<file path="config.mk">
export PLATFORM = ihp-sg13g2
export DESIGN_NAME = ldm_stm_seq
export DESIGN_NICKNAME = d
export VERILOG_FILES = /design/src/rtl/ldm_stm_seq.sv
export SDC_FILE = /design/constraint.sdc
export NUM_CORES = 1
export LEC_CHECK = 0
export ABC_AREA = 1
export BUFFER_PORTS_ARGS = -buffer_cell sg13g2_buf_1
export CORE_MARGIN = 17
export CORE_UTILIZATION = 25
export DETAILED_ROUTE_END_ITERATION = 10
export GPL_TIMING_DRIVEN = 1
export MAX_ROUTING_LAYER = Metal4
export SLEW_MARGIN = 10
export SYNTH_ARGS = -nofsm -noshare
export SYNTH_HDL_FRONTEND = slang
export SYNTH_SLANG_ARGS = --single-unit
</file>
<file path="constraint.sdc">
create_clock -name i_clk -period 7.7 [get_ports i_clk]
set_input_delay 1.155 -clock i_clk [delete_from_list [all_inputs] [get_ports i_clk]]
set_output_delay 1.155 -clock i_clk [all_outputs]
set_load 0.01 [all_outputs]
</file>
<file path="src/rtl/ldm_stm_seq.sv">
// ldm_stm_seq: LDM/STM block-transfer sequencer. Takes over the memory and
// register-file ports, issues one word access per listed register in
// ascending register order, then the optional base writeback, and holds the
// pipeline for the whole run.
module ldm_stm_seq (
  input  logic        i_clk,
  input  logic        i_rst_n,
  input  logic        i_start,
  input  logic [15:0] i_reg_list,
  input  logic [3:0]  i_rn_code,
  input  logic [31:0] i_base,
  input  logic        i_p,
  input  logic        i_u,
  input  logic        i_w,
  input  logic        i_l,
  output logic        o_mem_req,
  output logic        o_mem_we,
  output logic [31:0] o_mem_addr,
  output logic [31:0] o_mem_wdata,
  input  logic        i_mem_ack,
  input  logic [31:0] i_mem_rdata,
  output logic [3:0]  o_rf_raddr,
  input  logic [31:0] i_rf_rdata,
  output logic        o_rf_we,
  output logic [3:0]  o_rf_waddr,
  output logic [31:0] o_rf_wdata,
  output logic        o_ldm_hold,
  output logic        o_done
);

  typedef enum logic [1:0] {IDLE, XFER, WB, DONE} state_t;

  state_t      state_q, state_d;
  logic [15:0] mask_q, mask_d;
  logic [31:0] addr_q, addr_d;
  logic [31:0] wb_val_q, wb_val_d;
  logic [3:0]  rn_q, rn_d;
  logic        l_q, l_d;
  logic        wb_en_q, wb_en_d;

  logic [4:0]  reg_cnt;
  logic [6:0]  offset;
  logic [31:0] offset_w;
  logic [31:0] start_addr;
  logic [3:0]  cur_reg;
  logic [15:0] mask_rest;
  logic        last_xfer;

  // Number of listed registers; the byte span 4n needs 7 bits (max 64)
  always_comb begin
    reg_cnt = 5'd0;
    for (int k = 0; k < 16; k++) begin
      reg_cnt = reg_cnt + {4'd0, i_reg_list[k]};
    end
  end

  assign offset   = {reg_cnt, 2'b00};
  assign offset_w = {25'd0, offset};

  // First access address for the four addressing modes (IA/IB/DA/DB)
  always_comb begin
    case ({i_p, i_u})
      2'b01:   start_addr = i_base;
      2'b11:   start_addr = i_base + 32'd4;
      2'b00:   start_addr = i_base - offset_w + 32'd4;
      default: start_addr = i_base - offset_w;
    endcase
  end

  // Current register is the lowest set bit still pending in the mask
  always_comb begin
    cur_reg = 4'd0;
    for (int k = 15; k >= 0; k--) begin
      if (mask_q[k]) cur_reg = k[3:0];
    end
  end

  // Clearing the lowest set bit tells us whether this access is the last one
  assign mask_rest = mask_q & (mask_q - 16'd1);
  assign last_xfer = (mask_rest == 16'd0);

  // State and datapath registers with synchronous active-low reset
  always_ff @(posedge i_clk) begin
    if (!i_rst_n) begin
      state_q  <= IDLE;
      mask_q   <= 16'd0;
      addr_q   <= 32'd0;
      wb_val_q <= 32'd0;
      rn_q     <= 4'd0;
      l_q      <= 1'b0;
      wb_en_q  <= 1'b0;
    end else begin
      state_q  <= state_d;
      mask_q   <= mask_d;
      addr_q   <= addr_d;
      wb_val_q <= wb_val_d;
      rn_q     <= rn_d;
      l_q      <= l_d;
      wb_en_q  <= wb_en_d;
    end
  end

  // Next-state logic; start is only looked at while idle
  always_comb begin
    state_d = state_q;
    case (state_q)
      IDLE: if (i_start) state_d = (reg_cnt != 5'd0) ? XFER : DONE;
      XFER: if (i_mem_ack && last_xfer) state_d = wb_en_q ? WB : DONE;
      WB:   state_d = DONE;
      DONE: state_d = IDLE;
      default: state_d = IDLE;
    endcase
  end

  // Datapath next values: latch the operation on start, advance on each ack
  always_comb begin
    mask_d   = mask_q;
    addr_d   = addr_q;
    wb_val_d = wb_val_q;
    rn_d     = rn_q;
    l_d      = l_q;
    wb_en_d  = wb_en_q;
    if (state_q == IDLE && i_start) begin
      mask_d   = i_reg_list;
      addr_d   = start_addr;
      wb_val_d = i_u ? (i_base + offset_w) : (i_base - offset_w);
      rn_d     = i_rn_code;
      l_d      = i_l;
      // A load that includes the base wins over the writeback
      wb_en_d  = i_w & ~(i_l & i_reg_list[i_rn_code]);
    end else if (state_q == XFER && i_mem_ack) begin
      mask_d = mask_rest;
      addr_d = addr_q + 32'd4;
    end
  end

  // Store data is the register file read port, passed straight through
  assign o_mem_wdata = i_rf_rdata;

  // Output decode: memory access in XFER, RF writes on load acks and in WB
  always_comb begin
    o_mem_req  = 1'b0;
    o_mem_we   = 1'b0;
    o_mem_addr = 32'd0;
    o_rf_raddr = 4'd0;
    o_rf_we    = 1'b0;
    o_rf_waddr = 4'd0;
    o_rf_wdata = 32'd0;
    o_done     = 1'b0;
    o_ldm_hold = 1'b0;
    case (state_q)
      IDLE: o_ldm_hold = i_start;
      XFER: begin
        o_ldm_hold = 1'b1;
        o_mem_req  = 1'b1;
        o_mem_we   = ~l_q;
        o_mem_addr = addr_q;
        o_rf_raddr = cur_reg;
        if (l_q && i_mem_ack) begin
          o_rf_we    = 1'b1;
          o_rf_waddr = cur_reg;
          o_rf_wdata = i_mem_rdata;
        end
      end
      WB: begin
        o_ldm_hold = 1'b1;
        o_rf_we    = 1'b1;
        o_rf_waddr = rn_q;
        o_rf_wdata = wb_val_q;
      end
      DONE: o_done = 1'b1;
      default: ;
    endcase
  end

endmodule

</file>
==> impl_metrics.py, run 1 <==
metrics = {
    "power": {
        "pwr_density_cell_nw_per_um2": 90.8,
        "cell_leakage_power_nw": 2740,
        "ir_worst_vdd_v": 0.00203,
    },
    "worst_setup_path": {
        "critPathMaxFanout": 6,
        "worst_ep_required_time_ns": 7.88,
        "criticalPathCategory": "in2reg",
        "buf_inv_stages_crit_path": 4,
        "crit_arrival_ns": 5.85,
        "timing.critical_path.slowest_cell_delay_ns": 0.22,
        "timing.critical_path.from_type": "input pin",
        "critPathTopFamily": "simple AND/OR/NAND/NOR gates",
        "cp-end-kind": "flop",
        "cpMostUsedCell": "sg13g2_nand2_2",
        "crit_slowest_cell": "sg13g2_nand4_1",
    },
    "timing": {
        "postLayoutSetupSlackWorst_ns": 2.03,
        "setup_tns_ns": 0,
        "finalHoldViolations": 0,
        "layout_worst_path_cycle_share": 0.737,
        "setup_viol_count_final": 0,
        "maxClockFrequency_ghz": 0.176,
        "fanout_violations": 1,
        "final-max-slew-violation-count": 0,
        "fin_crit_ns": 5.67,
        "timing_worst_slew_pin_value_ns": 0.422,
        "slew-limit-headroom": 0.832,
        "rsz0062_at_grt": "no",
        "fin_skew_ns": 0.0113,
    },
    "die": {
        "dieHeight_um": 285,
        "placementRows": 65,
        "initial_cell_density_of_the_core": 0.256,
        "floorplan.io_pins": 233,
        "floorplan.tapcells": 0,
        "dieArea_um2": 81300,
        "die_width_um": 285,
        "core_region_area_um2": 61600,
    },
    "drt": {
        "detail_route.vias_per_cell": 5.81,
        "wire_length_per_cell_after_detailed_routing_um": 25.5,
        "totalWireLength_mm": 43.5,
        "drt_first_iter_violations": 550,
        "antenna_violating_nets_post_route": 0,
        "detailedRoute.firstPassIterationCount": 4,
        "drcViolationCount": 0,
        "dr_total_vias": 9900,
    },
    "clock_tree": {
        "worstSkewPairLatency_ns": 0.31,
        "postCtsSetupRepairBufs": 0,
        "ctsHtreeMaxLevel": 4,
        "numClockSinks": 88,
        "cts.repair.resized": 0,
        "post_cts_hold_buffer_count": 0,
        "tritoncts_clock_tree": "built",
        "root_buffer": "sg13g2_buf_8",
        "cts.reportedPaths.clkPinSlew_ns": 0.03,
        "clk_path_buf_depth": 2,
        "clock_buffer_count_from_cts": 17,
    },
    "synthesis": {
        "syn_area_per_cell_um2": 11.0,
        "ys_seq_area_frac": 0.273,
        "ys_types": 30,
        "synth_flop_cell": "sg13g2_dfrbpq_1",
        "netlist_instances": 1438,
        "ys.warnings.count": 1,
        "synth_area_um2": 15800,
        "ys_ff_latch": 88,
    },
    "placed_design": {
        "finalWeightedCongestion": 0.617,
        "place_ws_ns": 1.83,
        "dp.cells": 1678,
        "post-dp-hpwl_mm": 37.2,
        "dpl-instance-area_um2": 17500,
        "place.port_buffers": 168,
    },
    "outcome": {
        "outcome": "finished, violations left",
        "violations_in_the_final_reports": "fanout limit",
    },
    "layout": {
        "final_layout_size_suffix_gt1_frac": 0.0511,
        "layout.cell_area.non_filler_um2": 18300,
        "area_growth_syn_to_layout_pct": 16.0,
        "mostFrequentLayoutCell": "sg13g2_nand2_1",
        "layout.core_utilization": 0.297,
        "nNetsFinal": 1821,
        "n_antenna_cell": 0,
        "layout.cells.most_common_list": "sg13g2_nand2_1, sg13g2_buf_1, sg13g2_inv_1",
        "post_layout_nonfiller_instances": 1703,
    },
    "grt": {
        "grt_antenna_before_repair": 0,
        "pin_count_of_the_biggest_net_entering_global_routing": 17,
        "first_global_vias": 10140,
        "grt_first_pass_wirelength_mm": 65.9,
        "globalRouteOverflowTotal": 0,
        "grt_use_total": 0.0964,
    },
    "job": {
        "maxCapViolations": 0,
    },
    "min_path": {
        "timing.hold.worst.class": "reg2reg",
    },
}
where the power goes:
group          total (mW)  internal [mW]  switching (mW)
combinational       0.477          0.161           0.317
clock               0.472          0.314           0.155
sequential          0.713          0.693          0.0203
cell usage after synthesis, types with 12 or more instances:
library cell,number,share of area
sg13g2_a21oi_1,144,0.083
sg13g2_nor2_1,147,0.068
sg13g2_dfrbpq_1,88,0.27
sg13g2_nor2b_1,18,0.010
sg13g2_nor2_2,12,0.0083
sg13g2_inv_1,192,0.066
sg13g2_a221oi_1,49,0.045
sg13g2_nand2_2,39,0.027
sg13g2_nand2_1,268,0.12
sg13g2_nand2b_1,30,0.017
sg13g2_a21o_1,15,0.012
sg13g2_o21ai_1,122,0.070
sg13g2_buf_1,109,0.050
sg13g2_nand3_1,69,0.040
sg13g2_nor3_1,23,0.013
sg13g2_xnor2_1,52,0.048
cell type report:
cell class	count	area, um^2
fillers	4340	43300
tie cells	88	639
flip-flops and latches	88	4310
clock inverters	8	43.5
clock buffers	17	749
inverters	197	1080
multi-input cells	1040	9560
repair buffers	265	1920
registers in the layout (all words and copies together) (netlist names):
name / cells
addr_q: 32
state_q: 2
mask_q: 16
wb_val_q: 32
rn_q: 4
wb_en_q: 1
l_q: 1
cells by family (layout without fill, tap and decap cells):
family | Yosys count | count (layout) | synth area share
simple gates | 637 | 637 | 0.331
compound gates | 347 | 347 | 0.223
buf+inv | 309 | 487 | 0.120
flops | 88 | 88 | 0.273
xor+xnor | 56 | 56 | 0.0515
other cells | 1 | 88 | 0.000460
worst min-delay path, cell delays in order (launching register included):
cell and delay, ns:
sg13g2_dfrbpq_1 0.17, sg13g2_nand2_1 0.04, sg13g2_a21oi_1 0.05
through the flow:
step / total power [mW] / hold WS (ns)
finish: 1.66 / 0.299
global route: 1.76 / 0.325
CTS: 1.67 / 0.309
detailed placement: 1.19 / 0.301
global placement: 1.18 / 0.288
floorplan: 1.06 / 0.277
final timing paths:
kind / start / endpoint / slack, ns / depth (start not counted)
worst max-delay path: i_reg_list[7] / addr_q[31] / 2.03 / 46
worst min-delay path: addr_q[0] / addr_q[0] / 0.30 / 2
worst max register to register: addr_q[3] / addr_q[31] / 3.63 / 34
worst min register to register: addr_q[0] / addr_q[0] / 0.30 / 2
layer usage:
layer   GRT usage  vias to the layer above  wire, um  part of all wire
Metal1          -                     5157         -                 -
Metal2      0.161                     4476     20700              0.48
Metal3      0.118                      267     20600              0.47
Metal4    0.00427                        0      2110             0.048
Metal5          -                        -         0                 0
(Power assumes the default switching activity.)
==> inputs of run 2 (changes only) <==
Clock period 7.7 ns to 4.6 ns, I/O delays scaled along.
==> impl_metrics.py, run 2 (same netlist as run 1, synthesis figures left out) <==
metrics = {
    "outcome": {
        "outcome": "finished, violations left",
        "violations_in_the_final_reports": "fanout limit, setup timing",
    },
    "worst_setup_path": {
        "criticalPathCategory": "in2reg",
        "worst_r2r_endpoint": "addr_q[31]",
        "timing.rr.start": "addr_q[2]",
        "timing.critical_path.slowest_cell_delay_ns": 0.17,
        "cpMostUsedCell": "sg13g2_nand2_2",
        "crit_arrival_ns": 4.88,
        "cp-end-kind": "flop",
        "r2r.worst_path.cells": 34,
        "timing.critical_path.from_type": "input pin",
        "critPathMaxFanout": 3,
        "worst_ep_required_time_ns": 4.78,
        "ff2ff_setup_slack_ns": 0.44,
        "crit_slowest_cell": "sg13g2_nor3_2",
    },
    "drt": {
        "detail_route.vias_per_cell": 5.55,
        "drcViolationCount": 0,
        "wire_length_per_cell_after_detailed_routing_um": 23.7,
        "drt_first_iter_violations": 614,
        "antenna_violating_nets_post_route": 0,
        "dr_total_vias": 10618,
        "detailedRoute.firstPassIterationCount": 5,
        "totalWireLength_mm": 45.3,
    },
    "timing": {
        "fin_crit_ns": 4.70,
        "layout_worst_path_cycle_share": 1.02,
        "setup_viol_count_final": 5,
        "fin_worst_hold_slack_ns": 0.304,
        "postLayoutSetupSlackWorst_ns": -0.0964,
        "final-max-slew-violation-count": 0,
        "slew-limit-headroom": 0.871,
        "finalHoldViolations": 0,
        "setup_tns_ns": -0.146,
        "timing_worst_slew_pin_value_ns": 0.323,
        "rsz0062_at_grt": "yes",
        "fin_skew_ns": 0.00752,
        "maxClockFrequency_ghz": 0.213,
        "fanout_violations": 1,
    },
    "layout": {
        "n_fill_cell": 4286,
        "n_antenna_cell": 0,
        "nNetsFinal": 2030,
        "layout.core_utilization": 0.326,
        "area.sequential_um2": 4310,
        "area_growth_syn_to_layout_pct": 27.3,
        "post_layout_nonfiller_instances": 1912,
        "mostFrequentLayoutCell": "sg13g2_buf_1",
        "multi_input_area_um2": 9670,
        "layout.cell_area.non_filler_um2": 20100,
        "largestRegisters": "addr_q: 32 flops, wb_val_q: 32 flops, mask_q: 16 flops",
        "layout.cells.most_common_list": "sg13g2_buf_1, sg13g2_nand2_1, sg13g2_inv_1",
        "final_layout_size_suffix_gt1_frac": 0.0654,
    },
    "placed_design": {
        "place.port_buffers": 168,
        "dp.cells": 1866,
        "finalWeightedCongestion": 0.632,
        "post-dp-hpwl_mm": 38.6,
        "dpl-instance-area_um2": 18900,
        "place_ws_ns": -0.330,
    },
    "clock_tree": {
        "worstSkewPairLatency_ns": 0.30,
        "tritoncts_clock_tree": "built",
        "clk_path_buf_depth": 2,
        "root_buffer": "sg13g2_buf_8",
        "numClockSinks": 88,
        "post_cts_hold_buffer_count": 0,
        "ctsHtreeMaxLevel": 4,
        "clock_buffer_count_from_cts": 17,
        "cts.reportedPaths.clkPinSlew_ns": 0.03,
    },
    "min_path": {
        "timing.hold.worst.class": "reg2reg",
        "min-delay-start": "addr_q[1]",
        "hold_end": "addr_q[1]",
        "min_path_cells": 2,
    },
    "grt": {
        "pin_count_of_the_biggest_net_entering_global_routing": 17,
        "grt_first_pass_wirelength_mm": 68.3,
        "grt_use_total": 0.0996,
        "first_global_vias": 10421,
        "globalRouteOverflowTotal": 0,
        "grt_antenna_before_repair": 0,
    },
    "die": {
        "dieArea_um2": 81300,
        "die_width_um": 285,
        "placementRows": 65,
        "floorplan.io_pins": 233,
        "floorplan.tapcells": 0,
        "dieHeight_um": 285,
        "initial_cell_density_of_the_core": 0.256,
        "core_region_area_um2": 61600,
    },
    "power": {
        "p_total_mw": 2.90,
        "ir_worst_vdd_v": 0.00428,
        "cell_leakage_power_nw": 2640,
        "pwr_density_cell_nw_per_um2": 145,
    },
    "job": {
        "maxCapViolations": 0,
    },
}
run 2: changes by cell type in the layout (fill, tap and decap cells not counted), sizes merged:
cell / delta
buf: +209
run 2: worst max path at each step:
stage | to | from | cells after the start
3_5_place_dp | addr_q[30] | i_reg_list[0] | 45
2_1_floorplan | addr_q[31] | i_reg_list[5] | 41
3_3_place_gp | wb_val_q[31] | i_reg_list[0] | 49
4_1_cts | addr_q[31] | i_reg_list[11] | 42
5_1_grt | addr_q[31] | i_reg_list[1] | 44
6_report | addr_q[31] | i_reg_list[5] | 53
run 2: where the power goes:
group	total, mW	switching, mW	internal [mW]
clock network	0.790	0.262	0.526
registers	1.19	0.0341	1.16
logic	0.919	0.574	0.346
total	2.90	0.869	2.03
run 2: final cells by class:
type,count,area share
clock buffer,17,0.0373
multi-input combinational,1040,0.482
inverter,197,0.0539
clock inverter,8,0.00217
sequential,88,0.215
tie,88,0.0318
timing repair buffer,474,0.178
run 2: critical path, delay by kind of cell:
kind	cells	cell delay (ns)
buf+inv	8	0.68
compound gates	3	0.25
xor+xnor	1	0.14
simple gates	41	3.10
run 2: timing repair:
action,CTS,global route
setup endpoints to repair,2,25
pin swaps,35,48
setup buffers,16,11
resized for setup,18,27
run 2: layer usage:
layer,track usage,part of all wire,routed length [um]
Metal5,-,0,0
Metal4,0.00358,0.055,2480
Metal3,0.119,0.46,20800
Metal2,0.172,0.49,22100
==> inputs of run 3 (changes only) <==
Settings changed: ABC_AREA 1 to 0, PLACE_DENSITY_LB_ADDON set to 0.15, RECOVER_POWER set to 25.
==> impl_metrics.py, run 3 <==
metrics = {
    "outcome": {
        "outcome": "finished, violations left",
        "violations_in_the_final_reports": "fanout limit",
    },
    "timing": {
        "rsz0062_at_grt": "no",
        "fin_crit_ns": 4.29,
        "timing_worst_slew_pin_value_ns": 0.500,
        "finalHoldViolations": 0,
        "setup_viol_count_final": 0,
        "fin_skew_ns": 0.00895,
        "setup_tns_ns": 0,
        "maxClockFrequency_ghz": 0.233,
        "layout_worst_path_cycle_share": 0.933,
        "final-max-slew-violation-count": 0,
        "fanout_violations": 1,
        "slew-limit-headroom": 0.801,
    },
    "layout": {
        "largestRegisters": "addr_q: 32 flops, wb_val_q: 32 flops, mask_q: 16 flops",
        "n_antenna_cell": 0,
        "n_fill_cell": 4779,
        "final_layout_size_suffix_gt1_frac": 0.0176,
        "layout.cells.most_common_list": "sg13g2_buf_1, sg13g2_nor2_1, sg13g2_nand2_1",
        "mostFrequentLayoutCell": "sg13g2_buf_1",
        "post_layout_nonfiller_instances": 1646,
        "nNetsFinal": 1764,
        "area_growth_syn_to_layout_pct": 12.7,
    },
    "synthesis": {
        "synth.top_cells.by_area": "sg13g2_dfrbpq_1, sg13g2_buf_1, sg13g2_o21ai_1, sg13g2_nor2_1, sg13g2_xnor2_1",
        "ys_seq_area_frac": 0.252,
        "synthMostInstantiatedCell": "sg13g2_buf_1",
        "ys_types": 36,
        "ys.warnings.count": 1,
        "ys_ff_latch": 88,
        "synth_flop_cell": "sg13g2_dfrbpq_1",
        "synthDominantCellAreaShare": 0.252,
        "synth_common_cells": "sg13g2_buf_1, sg13g2_nor2_1, sg13g2_nand2_1",
        "netlist_instances": 1421,
        "syn_area_per_cell_um2": 12.0,
        "synth_area_um2": 17100,
        "post-synth-top-area-cell": "sg13g2_dfrbpq_1",
    },
    "drt": {
        "metal3_wirelength_mm": 25.3,
        "detailedRoute.firstPassIterationCount": 4,
        "drcViolationCount": 0,
        "antenna_violating_nets_post_route": 0,
        "detail_route.wirelength.metal2_mm": 26.6,
        "routed-wl-metal4_um": 996,
        "dr_total_vias": 10274,
        "detail_route.vias_per_cell": 6.24,
        "drt_first_iter_violations": 638,
        "totalWireLength_mm": 52.9,
        "wire_length_per_cell_after_detailed_routing_um": 32.1,
    },
    "clock_tree": {
        "clk_path_buf_depth": 2,
        "post_cts_hold_buffer_count": 0,
        "tritoncts_clock_tree": "built",
        "clock_buffer_count_from_cts": 17,
        "ctsHtreeMaxLevel": 4,
        "numClockSinks": 88,
        "cts.reportedPaths.clkPinSlew_ns": 0.03,
        "root_buffer": "sg13g2_buf_8",
        "worstSkewPairLatency_ns": 0.31,
    },
    "min_path": {
        "min-delay-start": "wb_val_q[26]",
        "hold_end": "wb_val_q[26]",
        "timing.hold.worst.class": "reg2reg",
        "min_path_cells": 2,
    },
    "power": {
        "pwr_density_cell_nw_per_um2": 160,
        "ir_worst_vdd_v": 0.00267,
        "cell_leakage_power_nw": 3030,
    },
    "grt": {
        "globalRouteOverflowTotal": 0,
        "pin_count_of_the_biggest_net_entering_global_routing": 17,
        "first_global_vias": 10660,
        "grt_use_total": 0.109,
        "grt_antenna_before_repair": 0,
        "grt_first_pass_wirelength_mm": 78.8,
    },
    "worst_setup_path": {
        "critPathMaxFanout": 8,
        "timing.rr.start": "addr_q[13]",
        "timing.critical_path.from_type": "input pin",
        "ff2ff_setup_slack_ns": 2.22,
        "r2r.worst_path.cells": 15,
        "worst_ep_required_time_ns": 4.77,
        "crit_start": "i_reg_list[7]",
        "criticalPathCategory": "in2reg",
        "worst_r2r_endpoint": "addr_q[30]",
        "crit_arrival_ns": 4.46,
        "cp-end-kind": "flop",
    },
    "die": {
        "floorplan.io_pins": 233,
        "die_width_um": 295,
        "dieArea_um2": 87300,
        "dieHeight_um": 295,
        "placementRows": 68,
        "initial_cell_density_of_the_core": 0.255,
        "floorplan.tapcells": 0,
        "core_region_area_um2": 67100,
    },
    "placed_design": {
        "dp.cells": 1621,
        "post-dp-hpwl_mm": 44.4,
        "place.port_buffers": 168,
        "finalWeightedCongestion": 0.635,
    },
    "job": {
        "maxCapViolations": 0,
    },
}
## run 3: cell types whose count changed after synthesis, moves of 33 or more
cell / delta
sg13g2_nand2_2: -38
sg13g2_a22oi_1: +62
sg13g2_mux2_1: +34
sg13g2_inv_1: -123
sg13g2_and2_1: +73
sg13g2_a221oi_1: -33
sg13g2_nor3_1: +39
sg13g2_buf_1: +55
sg13g2_a21oi_1: -64
sg13g2_nand2_1: -137
## run 3: power breakdown
group / internal, mW / total, mW / switching (mW)
registers: 1.16 / 1.23 / 0.0657
clock network: 0.526 / 0.795 / 0.266
logic: 0.383 / 1.06 / 0.677
## run 3: logic make-up (layout without fill, tap and decap cells)
logic type / count (synthesis) / in the layout / share of synthesized area
and+or+nand+nor: 640 / 640 / 0.332
AOI/OAI and AO/OA: 315 / 315 / 0.186
buffers and inverters: 245 / 383 / 0.103
xor gates and xnor gates: 93 / 93 / 0.0790
DFF: 88 / 88 / 0.252
muxes: 39 / 39 / 0.0473
other: 1 / 88 / 0.000425
## run 3: worst max-delay path by stage
stage	end	slack, ns	depth (start not counted)
5_1_grt	addr_q[29]	0.004	22
3_5_place_dp	addr_q[31]	-0.04	21
4_1_cts	addr_q[31]	0.30	21
2_1_floorplan	addr_q[29]	0.58	23
3_3_place_gp	addr_q[31]	0.02	21
6_report	addr_q[24]	0.31	20
## run 3: area by class of cell
type | instances | area (um^2) | area share
multi-input combinational | 1087 | 11000 | 0.573
sequential | 88 | 4310 | 0.224
timing repair buffer | 289 | 2110 | 0.109
clock buffer | 17 | 749 | 0.0389
tie | 88 | 639 | 0.0332
inverter | 69 | 376 | 0.0195
clock inverter | 8 | 43.5 | 0.00226
## run 3: timing repair
item                                    4_1_cts  5_1_grt
endpoints found under the setup margin        0        8
resized for setup                             0        1
setup buffers                                 0        0
## run 3: per-stage QoR
step / util / total power, mW / area, um^2 / hold WS, ns / worst slack, ns
CTS: 0.287 / 3.10 / 19200 / 0.292 / 0.297
global route: 0.287 / 3.27 / 19300 / 0.309 / 0.00419
finish: 0.287 / 3.08 / 19300 / 0.291 / 0.310
global placement: 0.275 / 2.30 / 18500 / 0.284 / 0.0245
floorplan: - / 1.98 / 17700 / 0.263 / 0.575
detailed placement: 0.275 / 2.29 / 18500 / 0.283 / -0.0404
## run 3: worst max-delay path, cell delays in order
cell and delay [ns]:
sg13g2_buf_1 0.14, sg13g2_xnor2_1 0.13, sg13g2_xnor2_1 0.27, sg13g2_xnor2_1 0.18, sg13g2_buf_1 0.13, sg13g2_nor2_1 0.21, sg13g2_nor3_1 0.12, sg13g2_a221oi_1 0.22
sg13g2_nand3_1 0.20, sg13g2_nor3_1 0.26, sg13g2_o21ai_1 0.30, sg13g2_or3_1 0.22, sg13g2_or2_1 0.14, sg13g2_a21oi_1 0.24, sg13g2_buf_2 0.18, sg13g2_and4_1 0.25
sg13g2_mux2_1 0.19, sg13g2_a22oi_1 0.10, sg13g2_xor2_1 0.17, sg13g2_a21oi_1 0.11
## run 3: layer usage
metal | vias to the layer above | GRT usage | part of all wire
Metal5 | - | - | 0
Metal4 | 0 | 0.000146 | 0.019
Metal3 | 194 | 0.134 | 0.48
Metal2 | 4803 | 0.187 | 0.50
Metal1 | 5277 | - | -
